The PDK used here is IHP SG13G2 with a modified .lib file: the timing, capacitance and power values were changed, while the .lef, .gds and wire RC files are unchanged. All results below are for the modified .lib, and differ from what the original PDK gives.

File: src/rtl/tmul_dot_seq.sv
`timescale 1ns/1ps
`default_nettype none
// ============================================================================
// Module      : tmul_dot_seq
// Description : Operand sequencer for the TMUL FMA stage. Runs one K-length
//               dot product acc = c_init + sum(a[i]*b[i]). Each product goes
//               through the external FMA with the running accumulator as the
//               addend. The FMA result is captured LAT edges after issue.
// Revision    : 1.0 - initial release
// ============================================================================
module tmul_dot_seq #(
   parameter int K_MAX = 64,  // longest dot product accepted
   parameter int LAT   = 1,   // FMA latency in clk edges, must be >= 1
   parameter int CW    = 7    // counter width, 2**CW > K_MAX
) (
   input  logic          clk,
   input  logic          rst,        // asynchronous, active-low
   input  logic          clr,        // synchronous abort
   input  logic          start,
   input  logic [CW-1:0] k_len,
   input  logic [63:0]   c_init,
   output logic          busy,
   input  logic          in_valid,
   input  logic [31:0]   in_a,
   input  logic [31:0]   in_b,
   output logic          in_ready,
   output logic [31:0]   fma_a,
   output logic [31:0]   fma_b,
   output logic [63:0]   fma_c,
   input  logic [63:0]   fma_out,
   output logic          res_valid,
   output logic [63:0]   res_data,
   input  logic          res_ready
);

   // The wait counter must be able to hold the value LAT
   localparam int            WW      = (LAT < 2) ? 1 : $clog2(LAT + 1);
   localparam logic [CW-1:0] K_MAX_C = CW'(K_MAX);
   localparam logic [WW-1:0] LAT_C   = WW'(LAT);

   typedef enum logic [1:0] {
      S_IDLE  = 2'd0,
      S_ISSUE = 2'd1,
      S_WAIT  = 2'd2,
      S_OUT   = 2'd3
   } state_t;

   state_t        state;
   state_t        next_state;
   logic [63:0]   acc;
   logic [CW-1:0] cnt;
   logic [WW-1:0] wait_cnt;
   logic [CW-1:0] k_eff;
   logic          issue_fire;
   logic          capture;

   // Requested lengths above K_MAX are clamped
   assign k_eff      = (k_len > K_MAX_C) ? K_MAX_C : k_len;
   // An operand pair is handed to the FMA on this edge
   assign issue_fire = (state == S_ISSUE) && in_valid;
   // The FMA result for the pair in flight is usable on this edge
   assign capture    = (state == S_WAIT) && (wait_cnt == WW'(1));

   // State register
   always_ff @(posedge clk or negedge rst) begin
      if (!rst) begin
         state <= S_IDLE;
      end else begin
         state <= next_state;
      end
   end

   // Next-state logic; clr overrides every transition
   always_comb begin
      next_state = state;
      case (state)
         S_IDLE: begin
            if (start) begin
               next_state = (k_len == '0) ? S_OUT : S_ISSUE;
            end
         end
         S_ISSUE: begin
            if (in_valid) begin
               next_state = S_WAIT;
            end
         end
         S_WAIT: begin
            if (capture) begin
               next_state = (cnt == CW'(1)) ? S_OUT : S_ISSUE;
            end
         end
         S_OUT: begin
            if (res_ready) begin
               next_state = S_IDLE;
            end
         end
         default: next_state = S_IDLE;
      endcase
      if (clr) begin
         next_state = S_IDLE;
      end
   end

   // Accumulator, element counter and FMA latency counter
   always_ff @(posedge clk or negedge rst) begin
      if (!rst) begin
         acc      <= '0;
         cnt      <= '0;
         wait_cnt <= '0;
      end else if (clr) begin
         acc      <= '0;
         cnt      <= '0;
         wait_cnt <= '0;
      end else begin
         case (state)
            S_IDLE: begin
               if (start) begin
                  acc <= c_init;
                  cnt <= k_eff;
               end
            end
            S_ISSUE: begin
               if (issue_fire) begin
                  wait_cnt <= LAT_C;
               end
            end
            S_WAIT: begin
               if (capture) begin
                  acc      <= fma_out;
                  cnt      <= cnt - CW'(1);
                  wait_cnt <= '0;
               end else begin
                  wait_cnt <= wait_cnt - WW'(1);
               end
            end
            default: begin
               acc <= acc;
            end
         endcase
      end
   end

   // Outputs decoded from state; in_valid gates the operand bus only
   always_comb begin
      busy      = 1'b0;
      in_ready  = 1'b0;
      fma_a     = '0;
      fma_b     = '0;
      fma_c     = '0;
      res_valid = 1'b0;
      res_data  = '0;
      case (state)
         S_ISSUE: begin
            busy     = 1'b1;
            in_ready = 1'b1;
            fma_c    = acc;
            if (in_valid) begin
               fma_a = in_a;
               fma_b = in_b;
            end
         end
         S_WAIT: begin
            busy  = 1'b1;
            fma_c = acc;
         end
         S_OUT: begin
            busy      = 1'b1;
            res_valid = 1'b1;
            res_data  = acc;
         end
         default: begin
            busy = 1'b0;
         end
      endcase
   end

endmodule
`default_nettype wire

File: config.mk
export PLATFORM = ihp-sg13g2
export DESIGN_NAME = tmul_dot_seq
export DESIGN_NICKNAME = d
export VERILOG_FILES = /design/src/rtl/tmul_dot_seq.sv
export SDC_FILE = /design/constraint.sdc
export NUM_CORES = 1
export LEC_CHECK = 0
export BUFFER_PORTS_ARGS = -buffer_cell sg13g2_buf_1
export CORE_AREA = 25 25 168 171
export CTS_CLUSTER_DIAMETER = 150
export CTS_CLUSTER_SIZE = 4
export DETAILED_ROUTE_END_ITERATION = 8
export DIE_AREA = 0 0 193 196
export HOLD_SLACK_MARGIN = 0.05
export LIB_FILES = /design/modified/sg13g2_stdcell_typ_1p20V_25C.lib
export PLACE_DENSITY_LB_ADDON = 0.05
export REMOVE_ABC_BUFFERS = 1
export SKIP_CTS_REPAIR_TIMING = 1
export SLEW_MARGIN = 20
export SYNTH_ARGS = -nofsm -noshare
export SYNTH_HDL_FRONTEND = slang
export SYNTH_SLANG_ARGS = --single-unit
File: constraint.sdc
create_clock -name clk -period 1.7 [get_ports clk]
set_input_delay 0 -clock clk [delete_from_list [all_inputs] [get_ports clk]]
set_output_delay 0 -clock clk [all_outputs]
set_load 0.05 [all_outputs]
File: ihp-sg13g2_excerpts/config.mk
# Excerpt of ihp-sg13g2/config.mk
# A value set with ?= is a default, which the design's own settings replace.
export DONT_USE_CELLS += \
sg13g2_lgcp_1 \
sg13g2_sighold \
sg13g2_slgcp_1 \
sg13g2_dfrbp_2
export MIN_ROUTING_LAYER    ?= Metal2
export MAX_ROUTING_LAYER    ?= Metal5
File: ihp-sg13g2_excerpts/tech.lef
# Excerpt of ihp-sg13g2/lef/sg13g2_tech.lef
LAYER Metal2
  TYPE ROUTING ;
  DIRECTION VERTICAL ;
  PITCH 0.48 ;
  WIDTH 0.20 ;
END Metal2
LAYER Metal3
  TYPE ROUTING ;
  DIRECTION HORIZONTAL ;
  PITCH 0.42 ;
  WIDTH 0.20 ;
END Metal3
LAYER Metal4
  TYPE ROUTING ;
  DIRECTION VERTICAL ;
  PITCH 0.48 ;
  WIDTH 0.20 ;
END Metal4
LAYER Metal5
  TYPE ROUTING ;
  DIRECTION HORIZONTAL ;
  PITCH 0.42 ;
  WIDTH 0.20 ;
END Metal5
# Excerpt of ihp-sg13g2/lef/sg13g2_stdcell.lef
SITE CoreSite
  CLASS CORE ;
  SIZE 0.48 BY 3.78 ;
END CoreSite
File: ihp-sg13g2_excerpts/setRC.tcl
# Excerpt of ihp-sg13g2/setRC.tcl
# kohm/um and pF/um, for estimates until the routed wires are extracted.
set_layer_rc -layer Metal2 -resistance 2.53519E-03 -capacitance 1.69121E-04
set_layer_rc -layer Metal3 -resistance 1.54329E-03 -capacitance 1.82832E-04
set_layer_rc -layer Metal4 -resistance 6.31424E-04 -capacitance 1.66454E-04
set_layer_rc -layer Metal5 -resistance 6.84051E-04 -capacitance 8.57431E-05
set_wire_rc -signal -resistance 2.07259E-03 -capacitance 1.73072E-04
set_wire_rc -clock -resistance 2.48603E-03 -capacitance 1.44812E-04
File: ihp-sg13g2_excerpts/modified/cells.lib
/* modified .lib: these are not the original PDK's values */
/* Excerpt of the modified library that the flow read. It holds, for a selection of cell families,
   the type with the most total area after synthesis (run 1). Some cells of the worst setup path
   after synthesis (run 1) are included. Delay tables are given for some arcs of that path, cut to
   the rows and columns near its slews and loads. The other tables are samples, cut to their first
   index points. Everything else is left out. */
/* /design/modified/sg13g2_stdcell_typ_1p20V_25C.lib (modified) */
library (sg13g2_stdcell_typ_1p20V_25C) {
  delay_model : table_lookup;
  capacitive_load_unit (1,pf);
  leakage_power_unit : "1pW";
  time_unit : "1ns";
  voltage_unit : "1V";
  nom_voltage : 1.2;
  power_lut_template (POWER_7x7ds1) {
    variable_1 : input_transition_time;
    variable_2 : total_output_net_capacitance;
  }
  lu_table_template (TIMING_DELAY_7x7ds1) {
    variable_1 : input_net_transition;
    variable_2 : total_output_net_capacitance;
  }
  power_lut_template (passive_POWER_7x1ds1) {
    variable_1 : input_transition_time;
  }
  cell (sg13g2_a22oi_1) {
    area : 10.8486;
    cell_leakage_power : 87.485;
    pin (Y) {
      direction : "output";
      function : "!((A1*A2)+(B1*B2))";
      timing () {
        related_pin : "A1";
        timing_sense : negative_unate;
        timing_type : combinational;
        cell_rise (TIMING_DELAY_7x7ds1) {
          index_1 ("0.0186, 0.0966");
          index_2 ("0.001, 0.0234, 0.039");
          values ( \
            "0.0421787, 0.144729, 0.215078", \
            "0.0639818, 0.170708, 0.241348" \
          );
        }
      }
    }
    pin (A1) {
      direction : "input";
      capacitance : 0.00344501;
    }
    pin (A2) {
      direction : "input";
      capacitance : 0.00343622;
    }
    pin (B1) {
      direction : "input";
      capacitance : 0.00337204;
    }
    pin (B2) {
      direction : "input";
      capacitance : 0.00334708;
    }
  }
  cell (sg13g2_and2_1) {
    area : 9.072;
    cell_leakage_power : 89.4465;
    pin (X) {
      direction : "output";
      function : "(A*B)";
      timing () {
        related_pin : "B";
        timing_sense : positive_unate;
        timing_type : combinational;
        cell_rise (TIMING_DELAY_7x7ds1) {
          index_1 ("0.0186, 0.0966, 0.174, 0.3294, 0.6408");
          index_2 ("0.001, 0.0234, 0.039, 0.0648, 0.108");
          values ( \
            "0.0744076, 0.146692, 0.192462, 0.267659, 0.393281", \
            "0.106871, 0.179985, 0.225813, 0.30104, 0.426824", \
            "0.129003, 0.203375, 0.249263, 0.324627, 0.450227", \
            "0.160927, 0.237949, 0.283755, 0.359076, 0.484967", \
            "0.20464, 0.289785, 0.335101, 0.410337, 0.535666" \
          );
        }
      }
      internal_power () {
        related_pin : "B";
        rise_power (POWER_7x7ds1) {
          index_1 ("0.0186, 0.0966");
          index_2 ("0.001, 0.0234");
          values ( \
            "0.00651595, 0.00685155", \
            "0.00631038, 0.0066108" \
          );
        }
      }
    }
    pin (A) {
      direction : "input";
      capacitance : 0.00312735;
    }
    pin (B) {
      direction : "input";
      capacitance : 0.00311943;
    }
  }
  cell (sg13g2_buf_8) {
    area : 23.5872;
    cell_leakage_power : 554.152;
    pin (X) {
      direction : "output";
      function : "A";
      timing () {
        related_pin : "A";
        timing_sense : positive_unate;
        timing_type : combinational;
        cell_rise (TIMING_DELAY_7x7ds1) {
          index_1 ("0.0186, 0.0966, 0.174");
          index_2 ("0.001, 0.1872");
          values ( \
            "0.0804534, 0.185344", \
            "0.134897, 0.241481", \
            "0.170317, 0.279729" \
          );
        }
      }
    }
    pin (A) {
      direction : "input";
      capacitance : 0.0114781;
    }
  }
  cell (sg13g2_dfrbpq_1) {
    area : 48.9888;
    cell_leakage_power : 342.046;
    pin (Q) {
      direction : "output";
      function : "IQ";
      timing () {
        related_pin : "CLK";
        timing_sense : non_unate;
        timing_type : rising_edge;
        cell_rise (TIMING_DELAY_7x7ds1) {
          index_1 ("0.0186, 0.0966");
          index_2 ("0.001, 0.0234");
          values ( \
            "0.12036, 0.170598", \
            "0.14929, 0.199971" \
          );
        }
      }
    }
    pin (CLK) {
      direction : "input";
      capacitance : 0.00354519;
      internal_power () {
        rise_power (passive_POWER_7x1ds1) {
          index_1 ("0.0186, 0.0966, 0.174");
          values ( \
            "0.00994212, 0.00959445, 0.00961821" \
          );
        }
      }
    }
    pin (D) {
      direction : "input";
      capacitance : 0.00181711;
    }
    pin (RESET_B) {
      direction : "input";
      capacitance : 0.00651092;
    }
    ff (IQ,IQN) {
      clear : "RESET_B'";
      clocked_on : "CLK";
      next_state : "D";
    }
  }
  cell (sg13g2_inv_1) {
    area : 5.4432;
    cell_leakage_power : 32.7617;
    pin (Y) {
      direction : "output";
      function : "!(A)";
      timing () {
        related_pin : "A";
        timing_sense : negative_unate;
        timing_type : combinational;
        cell_rise (TIMING_DELAY_7x7ds1) {
          index_1 ("0.0186, 0.0966, 0.174");
          index_2 ("0.001, 0.0234, 0.039");
          values ( \
            "0.0176856, 0.0730113, 0.110198", \
            "0.0342567, 0.109546, 0.148214", \
            "0.042535, 0.138486, 0.181664" \
          );
        }
      }
    }
    pin (A) {
      direction : "input";
      capacitance : 0.00412913;
    }
  }
  cell (sg13g2_mux2_1) {
    area : 18.144;
    cell_leakage_power : 219.242;
    pin (X) {
      direction : "output";
      function : "(!S*A0)+(S*A1)";
      timing () {
        related_pin : "A0";
        timing_sense : positive_unate;
        timing_type : combinational;
        cell_rise (TIMING_DELAY_7x7ds1) {
          index_1 ("0.0186, 0.0966");
          index_2 ("0.001, 0.0234");
          values ( \
            "0.104202, 0.197346", \
            "0.151042, 0.244625" \
          );
        }
      }
    }
    pin (A0) {
      direction : "input";
      capacitance : 0.00325324;
    }
    pin (A1) {
      direction : "input";
      capacitance : 0.00337499;
    }
    pin (S) {
      direction : "input";
      capacitance : 0.00590886;
    }
  }
  cell (sg13g2_nand2_1) {
    area : 7.2576;
    cell_leakage_power : 59.3093;
    pin (Y) {
      direction : "output";
      function : "!(A*B)";
      timing () {
        related_pin : "A";
        timing_sense : negative_unate;
        timing_type : combinational;
        cell_rise (TIMING_DELAY_7x7ds1) {
          index_1 ("0.0186, 0.0966");
          index_2 ("0.001, 0.0234");
          values ( \
            "0.0286247, 0.109444", \
            "0.0550691, 0.163186" \
          );
        }
      }
    }
    pin (A) {
      direction : "input";
      capacitance : 0.00366513;
    }
    pin (B) {
      direction : "input";
      capacitance : 0.00378221;
    }
  }
  cell (sg13g2_nor2_1) {
    area : 7.2576;
    cell_leakage_power : 48.0956;
    pin (Y) {
      direction : "output";
      function : "!(A+B)";
    }
    pin (A) {
      direction : "input";
      capacitance : 0.00398329;
    }
    pin (B) {
      direction : "input";
      capacitance : 0.00382397;
    }
  }
  cell (sg13g2_nor2b_1) {
    area : 9.072;
    pin (Y) {
      direction : "output";
      function : "!(A+!B_N)";
      timing () {
        related_pin : "B_N";
        timing_sense : positive_unate;
        timing_type : combinational;
        cell_rise (TIMING_DELAY_7x7ds1) {
          index_1 ("0.0186, 0.0966, 0.174");
          index_2 ("0.0234, 0.039, 0.0648");
          values ( \
            "0.217423, 0.313504, 0.472257", \
            "0.253574, 0.34995, 0.508864", \
            "0.276837, 0.373177, 0.532207" \
          );
        }
      }
    }
    pin (A) {
      direction : "input";
      capacitance : 0.00382976;
    }
    pin (B_N) {
      direction : "input";
      capacitance : 0.00296837;
    }
  }
  cell (sg13g2_o21ai_1) {
    area : 9.072;
    cell_leakage_power : 83.5824;
    pin (Y) {
      direction : "output";
      function : "!((A1+A2)*B1)";
      timing () {
        related_pin : "A1";
        timing_sense : negative_unate;
        timing_type : combinational;
        cell_rise (TIMING_DELAY_7x7ds1) {
          index_1 ("0.0186, 0.0966, 0.174");
          index_2 ("0.001, 0.0234");
          values ( \
            "0.098257, 0.328732", \
            "0.140162, 0.376367", \
            "0.167409, 0.417135" \
          );
        }
      }
      internal_power () {
        related_pin : "B1";
        rise_power (POWER_7x7ds1) {
          index_1 ("0.0186, 0.0966");
          index_2 ("0.001, 0.0234");
          values ( \
            "0.000880331, 0.00114729", \
            "0.000800608, 0.0010246" \
          );
        }
      }
    }
    pin (A1) {
      direction : "input";
      capacitance : 0.0034727;
    }
    pin (A2) {
      direction : "input";
      capacitance : 0.00344082;
    }
    pin (B1) {
      direction : "input";
      capacitance : 0.00330592;
    }
  }
  cell (sg13g2_or2_1) {
    area : 9.072;
    cell_leakage_power : 102.257;
    pin (X) {
      direction : "output";
      function : "(A+B)";
      timing () {
        related_pin : "A";
        timing_sense : positive_unate;
        timing_type : combinational;
        cell_rise (TIMING_DELAY_7x7ds1) {
          index_1 ("0.0186, 0.0966, 0.174");
          index_2 ("0.001, 0.0234");
          values ( \
            "0.043966, 0.095426", \
            "0.0729537, 0.124822", \
            "0.0916477, 0.144194" \
          );
        }
      }
    }
    pin (A) {
      direction : "input";
      capacitance : 0.00278969;
    }
    pin (B) {
      direction : "input";
      capacitance : 0.00259575;
    }
  }
}
Results with the modified .lib:
Cells and area after synthesis (run 1), for the excerpt's cell types

Cells by type:

| cell             | count | area of all instances (sq um) |
|---|---|---|
| dfrbpq_1         | 74    | 3625.2 |
| and2_1           | 196   | 1778.1 |
| o21ai_1          | 82    | 743.9 |
| a22oi_1          | 67    | 726.9 |
| buf_8            | 30    | 707.6 |
| nand2_1          | 66    | 479.0 |
| nor2_1           | 8     | 58.1 |
| mux2_1           | 2     | 36.3 |
| nor2b_1          | 4     | 36.3 |
| inv_1            | 5     | 27.2 |
| or2_1            | 2     | 18.1 |
| other types (14) | 49    | 600.6 |
| total            | 585   | 8837.2 |

Worst setup path after synthesis (run 1), arc by arc

No wires, ideal clock.

Kind: register -> output
Clock arrival at the launching flip-flop: 0.0000 ns

Arcs:

| cell     | arc      | edge in and out | slew at the input (ns) | fanout | load capacitance (pF) | arc delay (ns) | output arrival (ns) |
|---|---|---|---|---|---|---|---|
| dfrbpq_1 | CLK -> Q | rise -> rise    | 0.0000                 | 1      | 0.0232                | 0.1632         | 0.1632 |
| buf_16   | A -> X   | rise -> rise    | 0.0789                 | 9      | 0.0395                | 0.1336         | 0.2968 |
| nor2b_1  | B_N -> Y | rise -> rise    | 0.0382                 | 4      | 0.0592                | 0.4472         | 0.7440 |
| and2_1   | B -> X   | rise -> rise    | 0.5304                 | 2      | 0.0152                | 0.2414         | 0.9855 |
| buf_8    | A -> X   | rise -> rise    | 0.0869                 | 10     | 0.0747                | 0.1703         | 1.1558 |
| buf_8    | A -> X   | rise -> rise    | 0.0753                 | 10     | 0.0318                | 0.1376         | 1.2934 |
| and2_1   | B -> X   | rise -> rise    | 0.0457                 | 1      | 0.0500                | 0.2361         | 1.5295 |

Arrival time: 1.5295 ns
Required time: 1.7000 ns
Slack: 0.1705 ns

Results with the modified .lib:
==> impl_metrics.py, run 1 <==
metrics = {
    "floorplanning": {
        "placementRows": 38,
        "die_w_um": 193,
        "die_h_um": 196,
        "die_area_sq_um": 37800,
        "initial_core_util": 0.432,
        "ios": 400,
        "core_area_sq_um": 20500,
        "taps": 0,
    },
    "critical_path": {
        "cp-startpoint": "state[0]",
        "cpMostUsedCell": "buf_16",
        "worst_path_max_delay_cell": "dfrbpq_2",
        "required_ns": 1.70,
        "rr_startpoint": "state[1]",
        "r2r_end": "acc[15]",
        "regToRegSetupSlack_ns": 0.07,
        "crit_chain": "nor2b_2 > buf_2 > or2_2 > buf_16 > buf_16 > buf_1 > and2_1 > buf_8",
        "crit_family": "buffers and inverters",
        "max_stage_delay_ns": 0.18,
        "endpoint_kind": "primary output",
        "startpoint_type": "flop",
        "critPathKind": "reg2out",
        "crit_arrival_ns": 1.78,
        "cp.depth": 8,
        "crit_fanout": 8,
        "cp-endpoint": "fma_c[55]",
        "r2r_cells": 7,
        "worst-path-buf-inv": 5,
    },
    "grt": {
        "antenna_found_initial": 0,
        "grt_pass1_vias": 5911,
        "gr-usage-all-layers": 0.110,
        "grt_start_max_net_pins": 17,
        "grt_pass1_wl_um": 45500,
        "overflow": 0,
    },
    "route": {
        "top_layer_used": "Metal5",
        "routed-wl-metal4_um": 4300,
        "dr.pass1.iters": 5,
        "dr_wl_metal3_um": 20000,
        "drc": 0,
        "wl_um": 46300,
        "wl_metal2_um": 22000,
        "ant_nets": 0,
        "vias": 7563,
        "routedWlPerCell_um": 38.2,
        "drtIter0Drc": 812,
        "via_per_inst": 6.25,
    },
    "layout": {
        "fin_util": 0.879,
        "mostFrequentLayoutCell": "buf_1",
        "final_cell_mix": "buf_1 (260), and2_1 (183), buf_8 (177)",
        "layout-drive-gt1-share": 0.248,
        "syn2layout_area_growth_pct": 104,
        "insertedDiodeCount": 0,
        "num-nets-final": 1412,
        "final_area_sq_um": 18000,
    },
    "power": {
        "pwr-share-clk": 0.317,
        "seq_power_share": 0.384,
        "p_sw_frac": 0.307,
        "p_comb_frac": 0.299,
        "internal_power_mw": 4.54,
        "p_sw_mw": 2.01,
        "p_leak_nw": 311,
        "power_density_nw_per_um2": 364,
        "ir_drop_mv": 7.09,
    },
    "status": {
        "outcome": "finished, violations left",
        "violations": "fanout limit, setup timing",
    },
    "sta": {
        "fin_hold_ws_ns": 0.0337,
        "rsz0062_at_grt": "yes",
        "worst_pin_slew_ns": 0.418,
        "setup_viol": 33,
        "final_max_slew_viol_count": 0,
        "fin_crit_sh": 1.05,
        "finClkSkew_ns": 0.00673,
        "hold_viol": 0,
        "fanout_violations": 1,
        "max_freq_mhz": 562,
        "finalWorstSetupSlack_ns": -0.0780,
        "min_period_ns": 1.78,
        "fin_tns_setup_ns": -0.659,
        "max_slew_margin": 0.833,
    },
    "cts": {
        "clkTransAtPathRegs_ns": 0.05,
        "clk_latency_ns": 0.52,
        "clock-root-buffer": "buf_8",
        "clockBufferDepth": 2,
        "htree_levels": 4,
        "clock_sinks": 74,
        "cts_tree": "done",
        "cts_buffers": 17,
    },
    "yosys": {
        "ys_seq_area_frac": 0.410,
        "syn_inst": 585,
        "ys_types": 25,
        "ys_seq_elements": 74,
        "avgSynthCellArea_sq_um": 15.1,
        "syn_area_sq_um": 8840,
        "synth_warnings": 1,
    },
    "place": {
        "pre_cts_ws_ns": 0.121,
        "portBuffers": 399,
        "hpwl_um": 28500,
        "gp_congestion": 0.666,
        "placed_cell_area_sq_um": 12200,
    },
    "min_path": {
        "min_path_type": "in2reg",
    },
    "run": {
        "drv_cap": 0,
    },
}
registers in the layout, indices dropped and copies added (netlist names):
register and flops:
acc 64, cnt 7, state 2, wait_cnt 1
final cells by class:
cell class | count | area [sq um]
inverter | 5 | 27.2
timing repair buffer | 658 | 9390
sequential | 74 | 3630
fill | 571 | 2480
multi-input combinational | 451 | 4150
clock buffer | 23 | 804
Yosys cell counts, drive strengths merged:
cell / instances / share of area
and3: 1 / 0.0014
or2: 2 / 0.0021
or3: 1 / 0.0014
inv: 5 / 0.0031
o21ai: 82 / 0.084
nor4: 3 / 0.0037
nand3: 1 / 0.0010
nand2: 66 / 0.054
nand2b: 2 / 0.0021
a21oi: 6 / 0.0062
buf: 55 / 0.12
a221oi: 1 / 0.0016
nor2: 10 / 0.0090
and2: 196 / 0.20
mux2: 2 / 0.0041
nor3: 6 / 0.0062
a22oi: 67 / 0.082
dfrbpq: 74 / 0.41
nor2b: 5 / 0.0055
tightest hold or removal path, delay by kind of cell:
family | cells | cell delay [ns]
simple gates | 1 | 0.13
compound gates | 1 | 0.11
buf+inv | 1 | 0.08
mux | 1 | 0.19
worst min path at each step:
stage / from / end / slack, ns / depth (start not counted)
2_1_floorplan: clr / state[1] / 0.05 / 1
3_3_place_gp: c_init[44] / acc[44] / 0.23 / 3
3_5_place_dp: c_init[44] / acc[44] / 0.24 / 3
4_1_cts: c_init[44] / acc[44] / -0.31 / 3
5_1_grt: start / state[0] / 0.08 / 4
6_report: start / state[0] / 0.03 / 4
power by group through the flow:
stage / sequential, mW / clock (mW) / combinational (mW)
final: 2.52 / 2.08 / 1.96
after detailed placement: 2.53 / 0 / 1.31
after global routing: 2.53 / 2.16 / 2.06
after global placement: 2.52 / 0 / 1.29
after CTS: 2.50 / 2.08 / 1.31
after floorplan: 2.49 / 0 / 0.737
per-stage QoR:
| step | cells | total power, mW |
|---|---|---|
| floorplan | 530 | 3.23 |
| global placement | 1040 | 3.81 |
| detailed placement | 1040 | 3.83 |
| CTS | 1063 | 5.89 |
| global route | 1211 | 6.75 |
| finish | 1211 | 6.56 |
layer usage:
layer / vias to the layer above / track usage
Metal1: 3287 / -
Metal2: 3686 / 0.251
Metal3: 578 / 0.195
Metal4: 12 / 0
Metal5: - / 0
kinds of logic (layout without fill, tap and decap cells):
family	Yosys count	count (layout)	synth area share
mux	2	2	0.00411
flops	74	74	0.410
simple gates	293	293	0.288
buf+inv	60	686	0.124
compound gates	156	156	0.174
(Power assumes the default switching activity.)
==> run 2, diff against run 1 <==
--- a/config.mk
+++ b/config.mk
@@ -6,11 +6,11 @@
 export NUM_CORES = 1
 export LEC_CHECK = 0
 export BUFFER_PORTS_ARGS = -buffer_cell sg13g2_buf_1
-export CORE_AREA = 25 25 168 171
+export CORE_AREA = 24 24 167 170
 export CTS_CLUSTER_DIAMETER = 150
 export CTS_CLUSTER_SIZE = 4
 export DETAILED_ROUTE_END_ITERATION = 8
-export DIE_AREA = 0 0 193 196
+export DIE_AREA = 0 0 191 194
 export HOLD_SLACK_MARGIN = 0.05
 export LIB_FILES = /design/modified/sg13g2_stdcell_typ_1p20V_25C.lib
 export PLACE_DENSITY_LB_ADDON = 0.05
Results with the modified .lib:
==> impl_metrics.py, run 2 (same netlist as run 1, synthesis figures left out) <==
metrics = {
    "sta": {
        "fin_crit_sh": 1.05,
        "fanout_violations": 1,
        "rsz0062_at_grt": "yes",
        "setup_viol": 73,
        "min_period_ns": 1.78,
        "final_max_slew_viol_count": 0,
        "worst_pin_slew_ns": 0.471,
        "finalWorstSetupSlack_ns": -0.0819,
        "max_freq_mhz": 561,
        "fin_hold_ws_ns": 0.0704,
        "fin_tns_setup_ns": -2.85,
        "max_slew_margin": 0.812,
        "hold_viol": 0,
        "finClkSkew_ns": 0.00454,
    },
    "floorplanning": {
        "die_w_um": 191,
        "taps": 0,
        "ios": 400,
        "core_area_sq_um": 19900,
        "initial_core_util": 0.443,
        "placementRows": 37,
        "die_area_sq_um": 37100,
        "die_h_um": 194,
    },
    "cts": {
        "clkTransAtPathRegs_ns": 0.05,
        "clock_sinks": 74,
        "cts_buffers": 17,
        "clockBufferDepth": 2,
        "clk_latency_ns": 0.51,
        "cts_tree": "done",
        "htree_levels": 4,
        "clock-root-buffer": "buf_8",
    },
    "critical_path": {
        "crit_arrival_ns": 1.78,
        "cpMostUsedCell": "buf_8",
        "cp-endpoint": "fma_a[25]",
        "regToRegSetupSlack_ns": 0.10,
        "max_stage_delay_ns": 0.19,
        "r2r_end": "acc[33]",
        "worst_path_max_delay_cell": "dfrbpq_2",
        "rr_startpoint": "state[1]",
        "critPathKind": "reg2out",
        "r2r_cells": 7,
        "startpoint_type": "flop",
        "crit_chain": "nor2b_2 > and2_2 > buf_8 > buf_8 > buf_16 > and2_1 > buf_8",
        "crit_fanout": 8,
        "cp-startpoint": "state[0]",
        "endpoint_kind": "primary output",
        "required_ns": 1.70,
    },
    "route": {
        "ant_nets": 0,
        "wl_um": 45900,
        "routed-wl-metal4_um": 4070,
        "via_per_inst": 6.19,
        "vias": 7512,
        "dr.pass1.iters": 4,
        "drtIter0Drc": 924,
        "routedWlPerCell_um": 37.9,
        "drc": 0,
        "dr_wl_metal3_um": 19800,
        "wl_metal2_um": 21900,
    },
    "power": {
        "ir_drop_mv": 13.7,
        "p_leak_nw": 295,
        "power_density_nw_per_um2": 372,
        "power_mw": 6.51,
    },
    "grt": {
        "gr-usage-metal4": 0.00135,
        "metal3_usage": 0.200,
        "antenna_found_initial": 0,
        "gr-usage-all-layers": 0.115,
        "grt_start_max_net_pins": 17,
        "grt_pass1_vias": 5937,
        "grt_pass1_wl_um": 46600,
        "grtUsagemetal2": 0.267,
        "overflow": 0,
        "grt-busiest-layer": "Metal2",
    },
    "status": {
        "outcome": "finished, violations left",
        "violations": "fanout limit, setup timing",
    },
    "layout": {
        "num-nets-final": 1414,
        "largest_reg_flops": 64,
        "fin_cells": 1213,
        "layout-drive-gt1-share": 0.233,
        "final_area_sq_um": 17500,
        "syn2layout_area_growth_pct": 97.9,
        "n_fill_cell": 546,
        "mostFrequentLayoutCell": "buf_1",
        "fin_util": 0.877,
        "top_register": "acc",
        "insertedDiodeCount": 0,
        "top_regs": "acc x64, cnt x7, state x2",
        "final_cell_mix": "buf_1 (272), and2_1 (192), dlygate4sd3_1 (139)",
    },
    "place": {
        "hpwl_um": 28600,
        "pre_cts_ws_ns": -0.0409,
        "placed_cell_area_sq_um": 12100,
        "portBuffers": 399,
        "dpl.cell_count": 1043,
        "gp_congestion": 0.688,
    },
    "min_path": {
        "min_path_type": "in2reg",
    },
    "run": {
        "drv_cap": 0,
    },
}
-- run 2: cell types whose count changed in the layout (fill, tap and decap cells not counted), moves of 2 or more --
cell and change:
and2_1 +9, and2_2 -9, buf_1 +12, buf_16 +2, buf_8 -44, dlygate4sd3_1 -2
buf_4 +17, buf_2 +17
-- run 2: worst min-delay path by stage --
stage / cells after the start / end / startpoint
finish: 4 / cnt[3] / start
floorplan: 1 / state[1] / clr
CTS: 3 / acc[34] / c_init[34]
detailed placement: 3 / cnt[0] / k_len[0]
global placement: 3 / cnt[0] / k_len[0]
global route: 4 / cnt[3] / start
-- run 2: area by class of cell --
class / count / area (sq um) / share of cell area
Timing Repair Buffer: 660 / 8890 / 0.508
Multi-Input combinational cell: 451 / 4140 / 0.237
Sequential cell: 74 / 3630 / 0.207
Clock buffer: 23 / 804 / 0.0459
Inverter: 5 / 27.2 / 0.00156
-- run 2: worst max-delay path, delay by kind of cell (launching register included) --
family | cells | cell delay [ns]
buffers and inverters | 4 | 0.60
DFF | 1 | 0.19
and+or+nand+nor | 3 | 0.47
-- run 2: layer usage --
| metal | up-vias | share of wire |
|---|---|---|
| Metal5 | - | 0.0042 |
| Metal4 | 22 | 0.089 |
| Metal3 | 589 | 0.43 |
| Metal2 | 3616 | 0.48 |
| Metal1 | 3285 | - |
-- run 2: where the power goes --
group / switching, mW / internal, mW / total (mW)
clock: 0.759 / 1.32 / 2.08
sequential: 0.146 / 2.37 / 2.51
combinational: 1.10 / 0.807 / 1.91
total: 2.01 / 4.50 / 6.51
==> run 3, diff against run 2 <==
--- a/config.mk
+++ b/config.mk
@@ -6,11 +6,11 @@
 export NUM_CORES = 1
 export LEC_CHECK = 0
 export BUFFER_PORTS_ARGS = -buffer_cell sg13g2_buf_1
-export CORE_AREA = 24 24 167 170
+export CORE_AREA = 24 24 145 196
 export CTS_CLUSTER_DIAMETER = 150
 export CTS_CLUSTER_SIZE = 4
 export DETAILED_ROUTE_END_ITERATION = 8
-export DIE_AREA = 0 0 191 194
+export DIE_AREA = 0 0 169 220
 export HOLD_SLACK_MARGIN = 0.05
 export LIB_FILES = /design/modified/sg13g2_stdcell_typ_1p20V_25C.lib
 export PLACE_DENSITY_LB_ADDON = 0.05
Results with the modified .lib:
==> impl_metrics.py, run 3 (same netlist as run 1, synthesis figures left out) <==
metrics = {
    "status": {
        "outcome": "finished, violations left",
        "violations": "fanout limit, setup timing",
    },
    "cts": {
        "clockBufferDepth": 2,
        "cts_buffers": 17,
        "clk_latency_ns": 0.52,
        "clock-root-buffer": "buf_8",
        "htree_levels": 4,
        "clock_sinks": 74,
        "clkTransAtPathRegs_ns": 0.05,
        "cts_tree": "done",
    },
    "grt": {
        "overflow": 0,
        "grt_start_max_net_pins": 17,
        "gr-usage-metal4": 0.00133,
        "grt_pass1_wl_um": 45100,
        "grtUsagemetal2": 0.258,
        "antenna_found_initial": 0,
        "gr-usage-all-layers": 0.112,
        "grt-busiest-layer": "Metal2",
        "metal3_usage": 0.194,
        "grt_pass1_vias": 5868,
    },
    "route": {
        "drc": 0,
        "drtIter0Drc": 690,
        "wl_um": 45400,
        "routedWlPerCell_um": 37.8,
        "dr.pass1.iters": 4,
        "vias": 7383,
        "ant_nets": 0,
        "via_per_inst": 6.16,
    },
    "floorplanning": {
        "die_area_sq_um": 37200,
        "die_h_um": 220,
        "initial_core_util": 0.439,
        "taps": 0,
        "core_area_sq_um": 20100,
        "die_w_um": 169,
        "ios": 400,
        "placementRows": 44,
    },
    "layout": {
        "top_register": "acc",
        "insertedDiodeCount": 0,
        "mostFrequentLayoutCell": "buf_1",
        "n_fill_cell": 544,
        "final_cell_mix": "buf_1 (254), and2_1 (181), buf_8 (162)",
        "layout-drive-gt1-share": 0.249,
        "syn2layout_area_growth_pct": 99.5,
        "num-nets-final": 1400,
        "fin_cells": 1199,
        "top_regs": "acc x64, cnt x7, state x2",
        "largest_reg_flops": 64,
    },
    "sta": {
        "fanout_violations": 1,
        "hold_viol": 0,
        "finalWorstSetupSlack_ns": -0.125,
        "min_period_ns": 1.83,
        "fin_crit_sh": 1.07,
        "final_max_slew_viol_count": 0,
        "max_slew_margin": 0.842,
        "rsz0062_at_grt": "yes",
        "setup_viol": 49,
        "worst_pin_slew_ns": 0.395,
        "max_freq_mhz": 548,
        "fin_hold_ws_ns": 0.124,
        "finClkSkew_ns": 0.00955,
    },
    "place": {
        "hpwl_um": 28000,
        "portBuffers": 399,
        "gp_congestion": 0.665,
        "dpl.cell_count": 1034,
    },
    "critical_path": {
        "crit_fanout": 8,
        "crit_arrival_ns": 1.83,
        "critPathKind": "reg2out",
        "startpoint_type": "flop",
        "endpoint_kind": "primary output",
        "required_ns": 1.70,
        "regToRegSetupSlack_ns": 0.02,
    },
    "run": {
        "drv_cap": 0,
    },
    "power": {
        "p_sw_frac": 0.307,
        "seq_power_share": 0.386,
        "ir_drop_mv": 10.5,
        "p_comb_frac": 0.295,
        "p_sw_mw": 2.01,
        "p_leak_nw": 304,
        "pwr-share-clk": 0.319,
        "power_density_nw_per_um2": 370,
        "internal_power_mw": 4.52,
    },
    "min_path": {
        "min_path_type": "in2reg",
    },
}
-- run 3: cell types whose count changed in the layout (fill, tap and decap cells not counted), sizes merged --
cell | before | now
buf | 544 | 530
-- run 3: path summary, 6_finish.rpt --
| check | to | from | cells past startpoint |
|---|---|---|---|
| min reg2reg | acc[35] | acc[35] | 2 |
| min | state[0] | start | 5 |
| max in group asynchronous | acc[24] | rst | 4 |
| min in group asynchronous | acc[9] | rst | 2 |
| max | fma_b[29] | state[0] | 6 |
| max reg2reg | acc[44] | state[1] | 6 |
-- run 3: worst max-delay path, stage by stage, from the launching register on --
cell and delay, ns:
dfrbpq_2 0.18, nor2b_2 0.19, and2_2 0.24, buf_8 0.19
buf_8 0.14, and2_1 0.17, buf_8 0.18
-- run 3: layout make-up --
type,instances,area [sq um],area share
inverters,5,27.2,0.00154
repair buffers,646,9020,0.511
flip-flops and latches,74,3630,0.206
clock buffers,23,804,0.0456
multi-input cells,451,4150,0.236
-- run 3: power by group through the flow --
stage	Sequential, mW	Combinational [mW]	Clock (mW)
after floorplan	2.49	0.737	0
after global placement	2.52	1.24	0
after detailed placement	2.53	1.26	0
after CTS	2.50	1.27	2.08
after global routing	2.53	2.02	2.16
final	2.52	1.93	2.08
-- run 3: routing by layer --
metal   vias to the layer above  wire length [um]  share of wire
Metal1                     3260                 -              -
Metal2                     3600             21800           0.48
Metal3                      517             20000           0.44
Metal4                        6              3560          0.078
Metal5                        -                21        0.00046
-- run 3: stage by stage --
stage / cell area [sq um] / setup TNS [ns] / total power [mW] / setup WS (ns) / util
after floorplan: 7770 / -144.11 / 3.23 / -1.90 / -
after global placement: 11800 / 0 / 3.77 / 0.138 / 0.589
after detailed placement: 11800 / 0 / 3.79 / 0.0504 / 0.589
after CTS: 12700 / -64.26 / 5.84 / -0.490 / 0.629
after global routing: 17600 / -9.94 / 6.72 / -0.199 / 0.876
final: 17600 / -2.00 / 6.53 / -0.125 / 0.876
